**config.mk**
```make
export PLATFORM = ihp-sg13g2
export DESIGN_NAME = decoder3to8_hold
export DESIGN_NICKNAME = d
export VERILOG_FILES = /design/src/rtl/decoder3to8_hold.sv
export SDC_FILE = /design/constraint.sdc
export NUM_CORES = 1
export LEC_CHECK = 0
export ABC_CLOCK_PERIOD_IN_PS = 1300
export BUFFER_PORTS_ARGS = -buffer_cell sg13g2_buf_2
export CAP_MARGIN = 20
export CELL_PAD_IN_SITES_DETAIL_PLACEMENT = 1
export CELL_PAD_IN_SITES_GLOBAL_PLACEMENT = 2
export CORE_ASPECT_RATIO = 0.9
export CORE_MARGIN = 20
export CORE_UTILIZATION = 25
export CTS_BUF_LIST = sg13g2_buf_4 sg13g2_buf_8
export DETAILED_ROUTE_END_ITERATION = 8
export PLACE_DENSITY = 0.65
export SYNTH_ARGS = -nofsm -noshare
export SYNTH_HDL_FRONTEND = slang
export SYNTH_SLANG_ARGS = --single-unit
export TNS_END_PERCENT = 1
```
**constraint.sdc**
```tcl
create_clock -name clk -period 1.3 [get_ports clk]
set_input_delay 0.13 -clock clk [delete_from_list [all_inputs] [get_ports clk]]
set_output_delay 0.13 -clock clk [all_outputs]
set_load 0.005 [all_outputs]
```
**src/rtl/decoder3to8_hold.sv**
```systemverilog
// decoder3to8_hold
// Registered 3-to-8 one-hot decoder with a valid/ready input and a timed
// output pulse. It is the companion to the 8-to-3 one-hot encoder. Each
// accepted code drives one output line high for HOLD_CYCLES cycles. A
// one-entry pending buffer lets back-to-back codes appear on out with no
// idle cycle between them.
//
// Optional build macro: DEC_GAP_EN. When it is defined, a single all-zero
// GAP cycle follows every hold, so consecutive codes break before they make.
//
// Parameters:
//   HOLD_CYCLES  cycles each decoded line stays high (1..2^CNT_W)
//   CNT_W        width of the hold down-counter
//
// Ports:
//   clk         rising-edge clock
//   rst         asynchronous, active-high reset
//   in_valid    in_code is valid this cycle
//   in_ready    block can accept a code this cycle
//   in_code     binary code to decode (0..7)
//   clear       synchronous abort; drops the active and pending codes
//   out         decoded one-hot output, or all zeros
//   out_active  high while out is non-zero
//   done        one-cycle pulse on the last cycle of each hold

module decoder3to8_hold #(
  parameter int HOLD_CYCLES = 4,
  parameter int CNT_W       = 8
) (
  input  logic       clk,
  input  logic       rst,
  input  logic       in_valid,
  output logic       in_ready,
  input  logic [2:0] in_code,
  input  logic       clear,
  output logic [7:0] out,
  output logic       out_active,
  output logic       done
);

  // The counter holds the number of hold cycles left after the current one,
  // so it is loaded with HOLD_CYCLES-1 and the last cycle is cnt==0.
  localparam logic [CNT_W-1:0] RELOAD = CNT_W'(HOLD_CYCLES - 1);

`ifdef DEC_GAP_EN
  typedef enum logic [1:0] {IDLE, HOLD, GAP} state_t;
`else
  typedef enum logic {IDLE, HOLD} state_t;
`endif

  state_t           state, state_n;
  logic [7:0]       out_n;
  logic             out_active_n;
  logic [CNT_W-1:0] cnt, cnt_n;
  logic             pend_valid, pend_valid_n;
  logic [2:0]       pend_code, pend_code_n;
  logic             accept;
  logic             last;

  function automatic logic [7:0] onehot(input logic [2:0] code);
    return 8'b0000_0001 << code;
  endfunction

  // State register. out and out_active are registered together so that
  // out_active always equals |out without a combinational OR on the output.
  always_ff @(posedge clk or posedge rst) begin
    if (rst) begin
      state      <= IDLE;
      out        <= 8'h00;
      out_active <= 1'b0;
      cnt        <= '0;
      pend_valid <= 1'b0;
      pend_code  <= 3'd0;
    end else begin
      state      <= state_n;
      out        <= out_n;
      out_active <= out_active_n;
      cnt        <= cnt_n;
      pend_valid <= pend_valid_n;
      pend_code  <= pend_code_n;
    end
  end

  // Handshake and done strobe. in_ready looks only at the pending flag and
  // clear, never at in_valid, so an upstream block can wait on it safely.
  // done marks the last hold cycle and is still reported during a clear.
  always_comb begin
    in_ready = !pend_valid && !clear;
    accept   = in_valid && in_ready;
    last     = (state == HOLD) && (cnt == '0);
    done     = last;
  end

  // Next-state logic. clear overrides everything except reset. On the last
  // hold cycle a pending code beats a new input; a new input can only arrive
  // then when the pending buffer is empty, because in_ready is low otherwise.
  always_comb begin
    state_n      = state;
    out_n        = out;
    cnt_n        = cnt;
    pend_valid_n = pend_valid;
    pend_code_n  = pend_code;

    if (clear) begin
      state_n      = IDLE;
      out_n        = 8'h00;
      cnt_n        = '0;
      pend_valid_n = 1'b0;
    end else begin
      case (state)
        IDLE: begin
          if (accept) begin
            state_n = HOLD;
            out_n   = onehot(in_code);
            cnt_n   = RELOAD;
          end
        end

        HOLD: begin
          if (!last) begin
            cnt_n = cnt - CNT_W'(1);
            if (accept) begin
              pend_valid_n = 1'b1;
              pend_code_n  = in_code;
            end
          end else begin
`ifdef DEC_GAP_EN
            // Always break before the next code; a code arriving now waits
            // in the pending buffer for the gap cycle to finish.
            state_n = GAP;
            out_n   = 8'h00;
            if (accept) begin
              pend_valid_n = 1'b1;
              pend_code_n  = in_code;
            end
`else
            if (pend_valid) begin
              out_n        = onehot(pend_code);
              cnt_n        = RELOAD;
              pend_valid_n = 1'b0;
            end else if (accept) begin
              out_n = onehot(in_code);
              cnt_n = RELOAD;
            end else begin
              state_n = IDLE;
              out_n   = 8'h00;
            end
`endif
          end
        end

`ifdef DEC_GAP_EN
        GAP: begin
          if (pend_valid) begin
            state_n      = HOLD;
            out_n        = onehot(pend_code);
            cnt_n        = RELOAD;
            pend_valid_n = 1'b0;
          end else if (accept) begin
            state_n = HOLD;
            out_n   = onehot(in_code);
            cnt_n   = RELOAD;
          end else begin
            state_n = IDLE;
          end
        end
`endif

        default: begin
          state_n = IDLE;
          out_n   = 8'h00;
        end
      endcase
    end

    out_active_n = |out_n;
  end

endmodule

```
; ---- After elaboration in Yosys (flattened, before gate mapping)
; Index checks and enable logic that the tools add are counted.
[op_classes]
add_sub_neg = 1
n_shift = 2
n_mux = 20
n_bitwise = 3
n_reduce_logical = 11
[op_table]
columns = op, n
row1 = $mux W8, 9
row2 = $pmux W8 S2, 2
row3 = $shl A1 B3 Y8 const A, 2
row4 = $logic_not A8 Y1, 1
row5 = $mux W1, 8
row6 = $reduce_or A8 Y1, 1
row7 = $sub A8 B1 Y8 const B, 1
row8 = $reduce_and A4 Y1, 1
row9 = $logic_and A1 B1 Y1, 3
row10 = $not A1 Y1, 3
row11 = $reduce_bool A3 Y1, 1
row12 = $logic_not A1 Y1, 2
row13 = $pmux W1 S2, 1
row14 = $reduce_and A2 Y1, 1
row15 = $reduce_bool A2 Y1, 1
[word_totals]
regBits = 22
output_inout_bits = 11
elab_cells = 43

; ---- Logic depth before layout (Yosys ltp)
; Gate-level depths: netlist of the first run.
[depth]
depth_word = 9
mapped_depth = 7

; ---- Worst setup path before layout of the first run
; No wires, ideal clock.
[synth_path]
path_kind = reg2reg
from = reg cnt[2]
to = reg out_active
setup_time_ps = 124
t_arrival_ps = 1084
required_time_ps = 1176
slack_ps = 92
stages_incl_launch_ff = 7
n_path_buf = 0
path_cell_list = dfrbpq_1 or4_1 nor4_2 nor2b_2 a22oi_1 nor2_1 or4_1
[synth_between]
elab_chain_cells = 6
[synth_lines]
columns = item, line
row1 = from (decl), 54  ; logic [CNT_W-1:0] cnt, cnt_n;
row2 = from (signal assigned), 78  ; cnt <= cnt_n;
row3 = $logic_not A8 Y1, 90  ; last = (state == HOLD) && (cnt == '0);
row4 = $logic_and A1 B1 Y1, 90
row5 = net done, 38  ; output logic done
row6 = $mux W8, 120  ; if (!last) begin
row7 = $pmux W8 S2, 110  ; case (state)
row8 = $mux W8, 104  ; if (clear) begin
row9 = net out_n[0], 52  ; logic [7:0] out_n;
row10 = $reduce_or A8 Y1, 176  ; out_active_n = |out_n;
row11 = net out_active_n, 53  ; logic out_active_n;
row12 = to (signal assigned), 77  ; out_active <= out_active_n;
row13 = to (decl), 37  ; output logic out_active,
; The timed path passes the listed nets, and every way through them passes these cells.
; A chain may end at the register's enable or synchronous reset.

; ---- Worst setup path in the final report of the first run
[layout_path]
from = reg cnt[3]
to = reg out_active
[layout_between]
elab_chain_cells = 6
[layout_lines]
columns = item, line
row1 = $logic_not A8 Y1, 90
row2 = $logic_and A1 B1 Y1, 90
row3 = $mux W8, 120
row4 = $pmux W8 S2, 110
row5 = $mux W8, 104
row6 = net out_n[0], 52
row7 = $reduce_or A8 Y1, 176
row8 = net out_active_n, 53
; The timed path passes the listed nets, and every way through them passes these cells.

==> flow_summary.ini, run 1 <==
[route]
wl_per_cell_um = 26.6
first_pass_iters = 4
drtAntennaViolNets = 0
vias = 1311
drc_errors = 0
drt_iter0_drc = 53
wl_mm = 5.48
viasPerCell = 6.36

[grt]
grt_pass1_vias = 1396
grt_usage = 0.0403
antenna_found_initial = 0
gr-total-overflow = 0
grt_pass1_wl_mm = 8.81
grt_max_degree = 9

[sta]
fanout_violations = 0
setup_viol = 0
period_share = 0.963
hold_violations = 0
timing.final.crit_period_ps = 1250
fmax_mhz = 799
fin_hold_ws_ps = 179
slew_headroom = 0.907
worstMarginPinSlew_ps = 233
fin_worst_skew_ps = 11.6
slew_violations = 0

[synthesis]
synth_seq_cells = 22
synth_fp_nets = 165
syn_inst = 158
yosys_warnings = 1
yosys.cell_types.count = 30
syn-cell-area_mm2 = 0.00245
yosysSeqAreaShare = 0.439
synth.avg_cell_area_um2 = 15.5

[cts]
cts.sinks = 22
cts_tree = done
ctsHtreeMaxLevel = 2
cts_buffers = 5
path_clk_slew_ps = 50
clockBufferDepth = 2
cts_hold_buf = 0
clock_latency_ps = 200
cts-root-buf = buf_4

[critical_path]
crit_type = flop to flop
required_ps = 1370
worstSetupEndpointType = flop
reg2regPathDepth = 6
start_kind = flop
crit_arrival_ps = 1320
worstPathMaxFanout = 5

[power]
power.total_mw = 1.56
p_leak_nw = 402
vdd_drop_max_v = 0.00318
p_per_area_mw_per_mm2 = 540

[floorplan]
core_mm2 = 0.00945
ioPinCount = 18
initial_core_util = 0.260
die_h_um = 134
taps = 0
rows = 24
die_area_mm2 = 0.0193
die_x_um = 144

[placement]
port_buffers = 17
place.gp.congestion = 0.499
hpwl_mm = 4.34

[min_path]
hp-class = primary input to flop
hold_depth = 2

[status]
status = complete, no violations

[cells_and_area]
diodes = 0
area_delta_synth_final_pct = 17.5
drive_above_1_share = 0.194
nets = 213

[run]
cap_violations = 0
-- stage by stage --
step | instances | setup WS, ps | utilization | instance area (um^2) | TNS (ps)
after global placement | 191 | -36.4 | 0.286 | 2700 | -36.4
after floorplan | 158 | 91.7 | - | 2450 | 0
after detailed placement | 191 | -92.6 | 0.286 | 2700 | -92.6
after CTS | 201 | 7.23 | 0.297 | 2810 | 0
final | 206 | 47.8 | 0.305 | 2880 | 0
after global routing | 206 | -10.0 | 0.305 | 2880 | -10.0
-- final timing paths --
| check | start | to | slack [ps] |
|---|---|---|---|
| max | cnt[3]$_DFF_PP0_ | out_active$_DFF_PP0_ | 50 |
| min | in_code[1] | pend_code[1]$_DFFE_PP0P_ | 180 |
| max reg2reg | cnt[3]$_DFF_PP0_ | out_active$_DFF_PP0_ | 50 |
| min reg2reg | out[1]$_DFF_PP0_ | out[1]$_DFF_PP0_ | 320 |
| max in group asynchronous | rst | cnt[1]$_DFF_PP0_ | 700 |
| min in group asynchronous | rst | cnt[6]$_DFF_PP0_ | 290 |
-- layout make-up --
| class | instances | area (um^2) |
|---|---|---|
| Multi-Input combinational cell | 125 | 1300 |
| Fill cell | 708 | 6570 |
| Clock inverter | 2 | 10.9 |
| Clock buffer | 5 | 72.6 |
| Timing Repair Buffer | 46 | 385 |
| Inverter | 6 | 34.5 |
| Sequential cell | 22 | 1080 |
-- per-layer routing --
metal	global-route usage	vias up	wire, um
Metal2	0.0924	617	2820
Metal1	-	687	-
Metal3	0.0713	7	2630
Metal5	0	-	0
Metal4	0	0	28
-- state kept, by name (all words and copies together) (netlist names) --
name	count
pend_code	3
state	1
out	8
pend_valid	1
cnt	8
out_active	1
-- power breakdown --
group | switching (mW) | internal [mW]
clock | 0.154 | 0.146
sequential | 0.0338 | 0.979
combinational | 0.133 | 0.111
total | 0.321 | 1.24
-- placed cells by master (no fill, tap or decap), types with 2 or more instances in the layout --
cell type | synthesis | layout
and4_1 | 2 | 2
inv_1 | 5 | 7
dfrbpq_2 | 0 | 2
a21oi_1 | 11 | 10
or4_1 | 3 | 3
mux2_1 | 6 | 6
nand4_1 | 2 | 2
and2_1 | 5 | 5
o21ai_1 | 19 | 19
dfrbpq_1 | 22 | 20
nand2_2 | 1 | 2
nor3_1 | 5 | 5
or3_2 | 2 | 2
a21o_1 | 2 | 2
or2_1 | 3 | 3
nor2b_1 | 6 | 6
a22oi_1 | 8 | 8
buf_1 | 2 | 26
nand3_1 | 7 | 7
nand2_1 | 6 | 5
buf_2 | 0 | 19
nor4_2 | 3 | 5
buf_4 | 1 | 5
nor2_1 | 22 | 21
nor4_1 | 4 | 2
nand2b_1 | 4 | 4
-- synthesized netlist by cell type --
cell type / number / area share
nor3_1: 5 / 0.018
nor2b_2: 1 / 0.0052
nor2_1: 22 / 0.065
nand3b_1: 1 / 0.0052
or3_1: 1 / 0.0052
nor2b_1: 6 / 0.022
a21o_1: 2 / 0.010
buf_8: 2 / 0.019
a22oi_1: 8 / 0.035
nand2_1: 6 / 0.018
dfrbpq_1: 22 / 0.44
inv_2: 1 / 0.0030
nand2_2: 1 / 0.0044
o21ai_1: 19 / 0.070
nor4_2: 3 / 0.027
mux2_1: 6 / 0.044
or3_2: 2 / 0.012
nor4_1: 4 / 0.018
a21oi_1: 11 / 0.041
nand3_1: 7 / 0.026
or2_1: 3 / 0.011
nand4_1: 2 / 0.0089
inv_1: 5 / 0.011
buf_1: 2 / 0.0059
and2_1: 5 / 0.018
buf_4: 1 / 0.0059
nand2b_1: 4 / 0.015
or4_1: 3 / 0.018
and4_1: 2 / 0.012
a221oi_1: 1 / 0.0059
-- critical path, cell delays in order, from the launching register on --
cell and delay (ps):
dfrbpq_2 210, or4_1 270, nor4_2 200, nor2b_2 90, a22oi_1 100, nor2_1 60, or4_1 200
-- what timing repair did --
| action | in CTS | in global routing |
|---|---|---|
| pin swaps | 3 | 7 |
| resized for setup | 1 | 8 |
| setup buffers | 3 | 5 |
| setup endpoints to repair | 2 | 8 |
-- kinds of logic (layout without fill, tap and decap cells) --
| kind of cell | count (synthesis) | after routing | share of synthesized area |
|---|---|---|---|
| buffers and inverters | 11 | 59 | 0.0451 |
| multiplexers | 6 | 6 | 0.0444 |
| flip-flops | 22 | 22 | 0.439 |
| AO/OA/AOI/OAI | 41 | 41 | 0.163 |
| AND/OR/NAND/NOR | 78 | 78 | 0.308 |
Power figures use the tool's default switching activity.
==> inputs of run 2 (changes only) <==
ABC_CLOCK_PERIOD_IN_PS = default   (was 1300)
BUFFER_PORTS_ARGS = default   (was -buffer_cell sg13g2_buf_2)
DONT_BUFFER_PORTS = 1   (was default)
PLACE_DENSITY = 0.61   (was 0.65)
==> run 2 against run 1 <==
Against the previous run: the flow now finishes with violations (hold timing); via count down 4.8%; maximum frequency rose by 3.5%; register-to-register slack improved by 40 ps; non-clock buffer count fell by 20; sequential share of layout area increased by 2.7 points; global-route usage increased by 0.10 points; sequential cell count did not move; first-iteration DRC count fell by 64%; critical path depth grew 1; utilization fell by 2.2 points; cell count is 9.7% lower; largest power group unchanged; highest routed layer unchanged.
==> flow_summary.ini, run 2 (same netlist as run 1, synthesis figures left out) <==
[status]
status = finished with violations
violations = hold timing

[route]
top_layer = Metal4
first_pass_iters = 4
metal3WireLength_mm = 2.75
wl_per_cell_um = 30.3
wl_mm = 5.64
vias = 1248
drt_iter0_drc = 19
metal4_wirelength_um = 36
wl_metal2_mm = 2.85
drc_errors = 0
drtAntennaViolNets = 0
viasPerCell = 6.71

[sta]
period_share = 0.930
slew_headroom = 0.893
fmax_mhz = 827
timing.final.crit_period_ps = 1210
fin_hold_ws_ps = -9.21
worstMarginPinSlew_ps = 269
fin_worst_skew_ps = 8.03
setup_viol = 0
rsz0062_at_grt = yes
hold_violations = 6
fanout_violations = 0
slew_violations = 0
post-route-worst-setup-slack_ps = 90.6

[critical_path]
path_buf_inv = 1
worstSetupEndpointType = flop
cpMaxStageDelayCell = dfrbpq_1
cpPeakStageDelay_ps = 240
required_ps = 1380
crit_type = flop to flop
crit_chain = nor4_2 > buf_2 > nand2_2 > nand2_1 > a221oi_1 > a21oi_1 > or4_1
start_kind = flop
worstPathMaxFanout = 6
crit_family = simple AND/OR/NAND/NOR gates
crit_arrival_ps = 1290

[grt]
antenna_found_initial = 0
grt_usage = 0.0413
gr-total-overflow = 0
grt_pass1_wl_mm = 9.05
grt_max_degree = 22
grt_pass1_vias = 1360

[cells_and_area]
fin_cells = 186
nets = 193
final_area_mm2 = 0.00268
largestRegisters = cnt x8, out x8, pend_code x3
diodes = 0
final_core_util = 0.283
mostFrequentLayoutCell = dfrbpq_1
drive_above_1_share = 0.108
final_cell_mix = 22 x dfrbpq_1, 21 x nor2_1, 21 x buf_1, 19 x o21ai_1, 10 x a21oi_1
area_delta_synth_final_pct = 9.17

[floorplan]
taps = 0
core_mm2 = 0.00945
rows = 24
die_area_mm2 = 0.0193
die_x_um = 144
initial_core_util = 0.260
ioPinCount = 18
die_h_um = 134

[cts]
cts.sinks = 22
cts_buffers = 5
clock_latency_ps = 190
ctsHtreeMaxLevel = 2
path_clk_slew_ps = 50
cts-root-buf = buf_4
cts_tree = done
clockBufferDepth = 2

[power]
p_per_area_mw_per_mm2 = 570
vdd_drop_max_v = 0.00441
p_leak_nw = 415
power.total_mw = 1.53

[placement]
port_buffers = 0
place.gp.congestion = 0.498
placed_area_mm2 = 0.00250
hpwl_mm = 4.39
dp_slack_ps = -101
placed_cells = 170

[min_path]
hp-class = primary input to flop

[run]
cap_violations = 0
-- run 2: cell types whose count changed in the layout (fill, tap and decap cells not counted) --
cell           before  now
dfrbpq_1           20   22
buf_2              19    4
buf_8               1    0
nor4_1              2    4
buf_1              26   21
dlygate4sd3_1       0    1
nor4_2              5    3
dfrbpq_2            2    0
-- run 2: stage by stage --
step	setup TNS [ps]	hold WS, ps
after global routing	-29.6	5.74
after detailed placement	-101	204
after CTS	0	0.271
final	0	-9.21
after floorplan	0	250
after global placement	-57.3	205
-- run 2: final timing paths --
kind | start | endpoint | slack (ps) | cells after the start
max in group asynchronous | rst | cnt[7]$_DFF_PP0_ | 800 | 2
worst max-delay path | cnt[6]$_DFF_PP0_ | out_active$_DFF_PP0_ | 90 | 7
worst min register to register | cnt[7]$_DFF_PP0_ | cnt[7]$_DFF_PP0_ | 320 | 2
min in group asynchronous | rst | out[1]$_DFF_PP0_ | 200 | 1
worst max register to register | cnt[6]$_DFF_PP0_ | out_active$_DFF_PP0_ | 90 | 7
worst min-delay path | clear | out[7]$_DFF_PP0_ | -9 | 1
-- run 2: metal layers --
layer	vias to the layer above	GRT usage
Metal1	650	-
Metal3	10	0.0726
Metal5	-	0
Metal4	0	0
Metal2	588	0.0956
-- run 2: final cells by class --
class                   count  area (um^2)
inverters                   6         34.5
clock buffers               5         72.6
repair buffers             26          205
clock inverters             2         10.9
fillers                   702         6770
multi-input cells         125         1280
flip-flops and latches     22         1080
-- run 2: power by group --
| part | switching [mW] | internal (mW) |
|---|---|---|
| Combinational | 0.114 | 0.0936 |
| Sequential | 0.0350 | 0.978 |
| Clock | 0.158 | 0.147 |
| Total | 0.307 | 1.22 |
-- run 2: what timing repair did --
action / 4_1_cts / 5_1_grt
setup buffers: 3 / 5
hold buffers: 1 / 0
endpoints found under the setup margin: 1 / 5
hold endpoints to repair: 3 / 0
resized for setup: 2 / 3
pin swaps: 2 / 4
==> inputs of run 3 (changes only) <==
ABC_AREA = 1   (was default)
PLACE_DENSITY = 0.63   (was 0.61)
==> run 3 against run 2 <==
Against the previous run: the run ends with setup timing unresolved; critical path depth up 5; global-route usage down 0.098 points; combinational power up 26%; register-to-register slack lost 90 ps; synthesized cell count is 11% higher; clock power rose by 4%; sequential cell count did not move; hold slack better by 59 ps; critical path type unchanged.
==> flow_summary.ini, run 3 <==
[cts]
cts_tree = done
cts.sinks = 22
cts_buffers = 5
path_clk_slew_ps = 50
clockBufferDepth = 2
ctsHtreeMaxLevel = 2
clock_latency_ps = 200
cts-root-buf = buf_4

[route]
drtAntennaViolNets = 0
wl_metal2_mm = 3.07
wl_per_cell_um = 25.5
wl_mm = 5.34
first_pass_iters = 4
metal4_wirelength_um = 32
metal3WireLength_mm = 2.24
viasPerCell = 6.00
vias = 1254
drc_errors = 0
drt_iter0_drc = 55

[floorplan]
ioPinCount = 18
initial_core_util = 0.266
rows = 23
die_x_um = 142
die_h_um = 132
core_mm2 = 0.00885
taps = 0
die_area_mm2 = 0.0188

[grt]
grt_pass1_wl_mm = 8.36
grtUsagemetal3 = 0.0628
grt_use_metal2 = 0.103
gr-total-overflow = 0
grt_pass1_vias = 1279
grt_usage = 0.0404
metal4_usage = 0
grt_max_degree = 10
antenna_found_initial = 0
top_usage_layer = Metal2

[power]
intPower_mw = 1.24
p_sw_frac = 0.225
comb_power_share = 0.163
p_leak_nw = 372
sequentialPowerShare = 0.640
p_switching_mw = 0.362
vdd_drop_max_v = 0.00275
p_per_area_mw_per_mm2 = 599
clkPwrFrac = 0.197
power.total_mw = 1.61

[sta]
post-route-worst-setup-slack_ps = -2.40
slew_violations = 0
hold_violations = 0
fanout_violations = 0
period_share = 1.00
fmax_mhz = 768
timing.final.crit_period_ps = 1300
worstMarginPinSlew_ps = 275
setup_viol = 1
slew_headroom = 0.890
rsz0062_at_grt = yes
fin_worst_skew_ps = 6.02

[synthesis]
syn_inst = 175
synthTopCellsByCount = 37 x nand2_1, 24 x inv_1, 23 x nor2_1, 22 x dfrbpq_1, 13 x nand3_1
synth_seq_cells = 22
yosys.cell_types.count = 24
synth_fp_nets = 182
syn-cell-area_mm2 = 0.00235
ys.flop_type = dfrbpq_1
synth_top_cell_by_area = dfrbpq_1
yosys_warnings = 1
synth_most_common_cell = nand2_1
yosysSeqAreaShare = 0.458
netlist.area_leader.share = 0.458
synth.avg_cell_area_um2 = 13.4
synth_area_leaders = dfrbpq_1 46%, nand2_1 11%, nor2_1 7.1%

[critical_path]
rrSetupSlack_ps = -2
worstSetupEndpointType = flop
rr_startpoint = cnt[5]$_DFF_PP0_
required_ps = 1380
reg2regPathDepth = 12
r2r-end = out_active$_DFF_PP0_
crit_chain = inv_1 > nand3b_1 > buf_1 > nor3_2 > buf_1 > nor2_2 > nand2_1 > nand2_2 > nand2_2 > nand2_2 > nor3_2 > nand2_1
crit_top_cell = nand2_2
path_buf_inv = 3
cpPeakStageDelay_ps = 180
crit_family = simple AND/OR/NAND/NOR gates
start_kind = flop
cpMaxStageDelayCell = dfrbpq_1
crit_arrival_ps = 1380
crit_type = flop to flop
worstPathMaxFanout = 5

[cells_and_area]
nFillCells = 678
nets = 216
diodes = 0
largestRegisters = cnt x8, out x8, pend_code x3
drive_above_1_share = 0.167
area_delta_synth_final_pct = 13.9
mostFrequentLayoutCell = nand2_1
seqCellArea_mm2 = 0.00108
final_cell_mix = 30 x nand2_1, 27 x buf_1, 26 x inv_1, 21 x nor2_1, 20 x dfrbpq_1
multi_input_area_mm2 = 0.00113

[min_path]
holdPathEnd = pend_code[2]$_DFFE_PP0P_
hold_depth = 2
hp-class = primary input to flop
min_from = in_code[2]

[placement]
dp_slack_ps = 3.77
place.gp.congestion = 0.498
port_buffers = 0
hpwl_mm = 4.04

[status]
status = finished with violations
violations = setup timing

[run]
cap_violations = 0
-- run 3: cell types whose count changed in the layout (fill, tap and decap cells not counted), moves of 6 or more --
cell and delta:
nand3_1 +6, buf_1 +6, nand2_2 +9, a22oi_1 -7
mux2_1 -6, o21ai_1 -7, nand2_1 +25, nor2b_1 -6
inv_1 +19
-- run 3: cells by family (layout without fill, tap and decap cells) --
group | Yosys count | count (layout) | synth area share
AO/OA/AOI/OAI | 23 | 23 | 0.101
XOR/XNOR | 1 | 1 | 0.00617
buffers and inverters | 30 | 64 | 0.0756
flip-flops | 22 | 22 | 0.458
AND/OR/NAND/NOR | 99 | 99 | 0.359
-- run 3: power groups by stage --
| stage | logic (mW) | registers [mW] | clock network (mW) |
|---|---|---|---|
| detailed placement | 0.219 | 1.04 | 0 |
| global placement | 0.216 | 1.04 | 0 |
| global route | 0.297 | 1.04 | 0.349 |
| finish | 0.262 | 1.03 | 0.316 |
| CTS | 0.228 | 1.03 | 0.322 |
| floorplan | 0.158 | 1.03 | 0 |
-- run 3: worst register-to-register path, stage delays in order, from the launching register on --
cell	delay (ps)
dfrbpq_1	180
inv_1	50
nand3b_1	140
buf_1	120
nor3_2	130
buf_1	120
nor2_2	70
nand2_1	70
nand2_2	50
nand2_2	40
nand2_2	60
nor3_2	80
nand2_1	70
-- run 3: area by class of cell --
type                       count  share of cell area
sequential                    22               0.404
clock inverter                 2             0.00406
clock buffer                   5              0.0271
inverter                      28              0.0609
multi-input combinational    123               0.422
timing repair buffer          29              0.0826
-- run 3: worst max-delay path by stage --
stage / slack [ps] / to / start / depth (start not counted)
floorplan: 150 / out_active$_DFF_PP0_ / cnt[1]$_DFF_PP0_ / 9
global placement: 30 / out_active$_DFF_PP0_ / cnt[1]$_DFF_PP0_ / 10
detailed placement: 4 / out_active$_DFF_PP0_ / cnt[5]$_DFF_PP0_ / 10
CTS: 7 / out_active$_DFF_PP0_ / cnt[1]$_DFF_PP0_ / 10
global route: -100 / out_active$_DFF_PP0_ / cnt[0]$_DFF_PP0_ / 10
finish: -2 / out_active$_DFF_PP0_ / cnt[5]$_DFF_PP0_ / 12
-- run 3: what timing repair did --
action                                  CTS  global route
gates resized for setup                   0            12
pin swaps                                 2            11
endpoints found under the setup margin    1             9
setup buffers                             2            13
hold buffers                              1             0
hold endpoints to repair                  9             0
-- run 3: per-stage QoR --
stage / instances / util / hold WS [ps] / TNS (ps) / area [um^2]
after floorplan: 175 / - / 253 / 0 / 2350
after global placement: 185 / 0.274 / 194 / 0 / 2430
after detailed placement: 185 / 0.274 / 195 / 0 / 2430
after CTS: 195 / 0.287 / 55.9 / 0 / 2540
after global routing: 209 / 0.303 / 60.1 / -302 / 2680
final: 209 / 0.303 / 49.5 / -2.40 / 2680
-- run 3: per-layer routing --
metal   up-vias  part of all wire
Metal1      649                 -
Metal2      591              0.57
Metal3       14              0.42
Metal4        0            0.0060
Metal5        -                 0
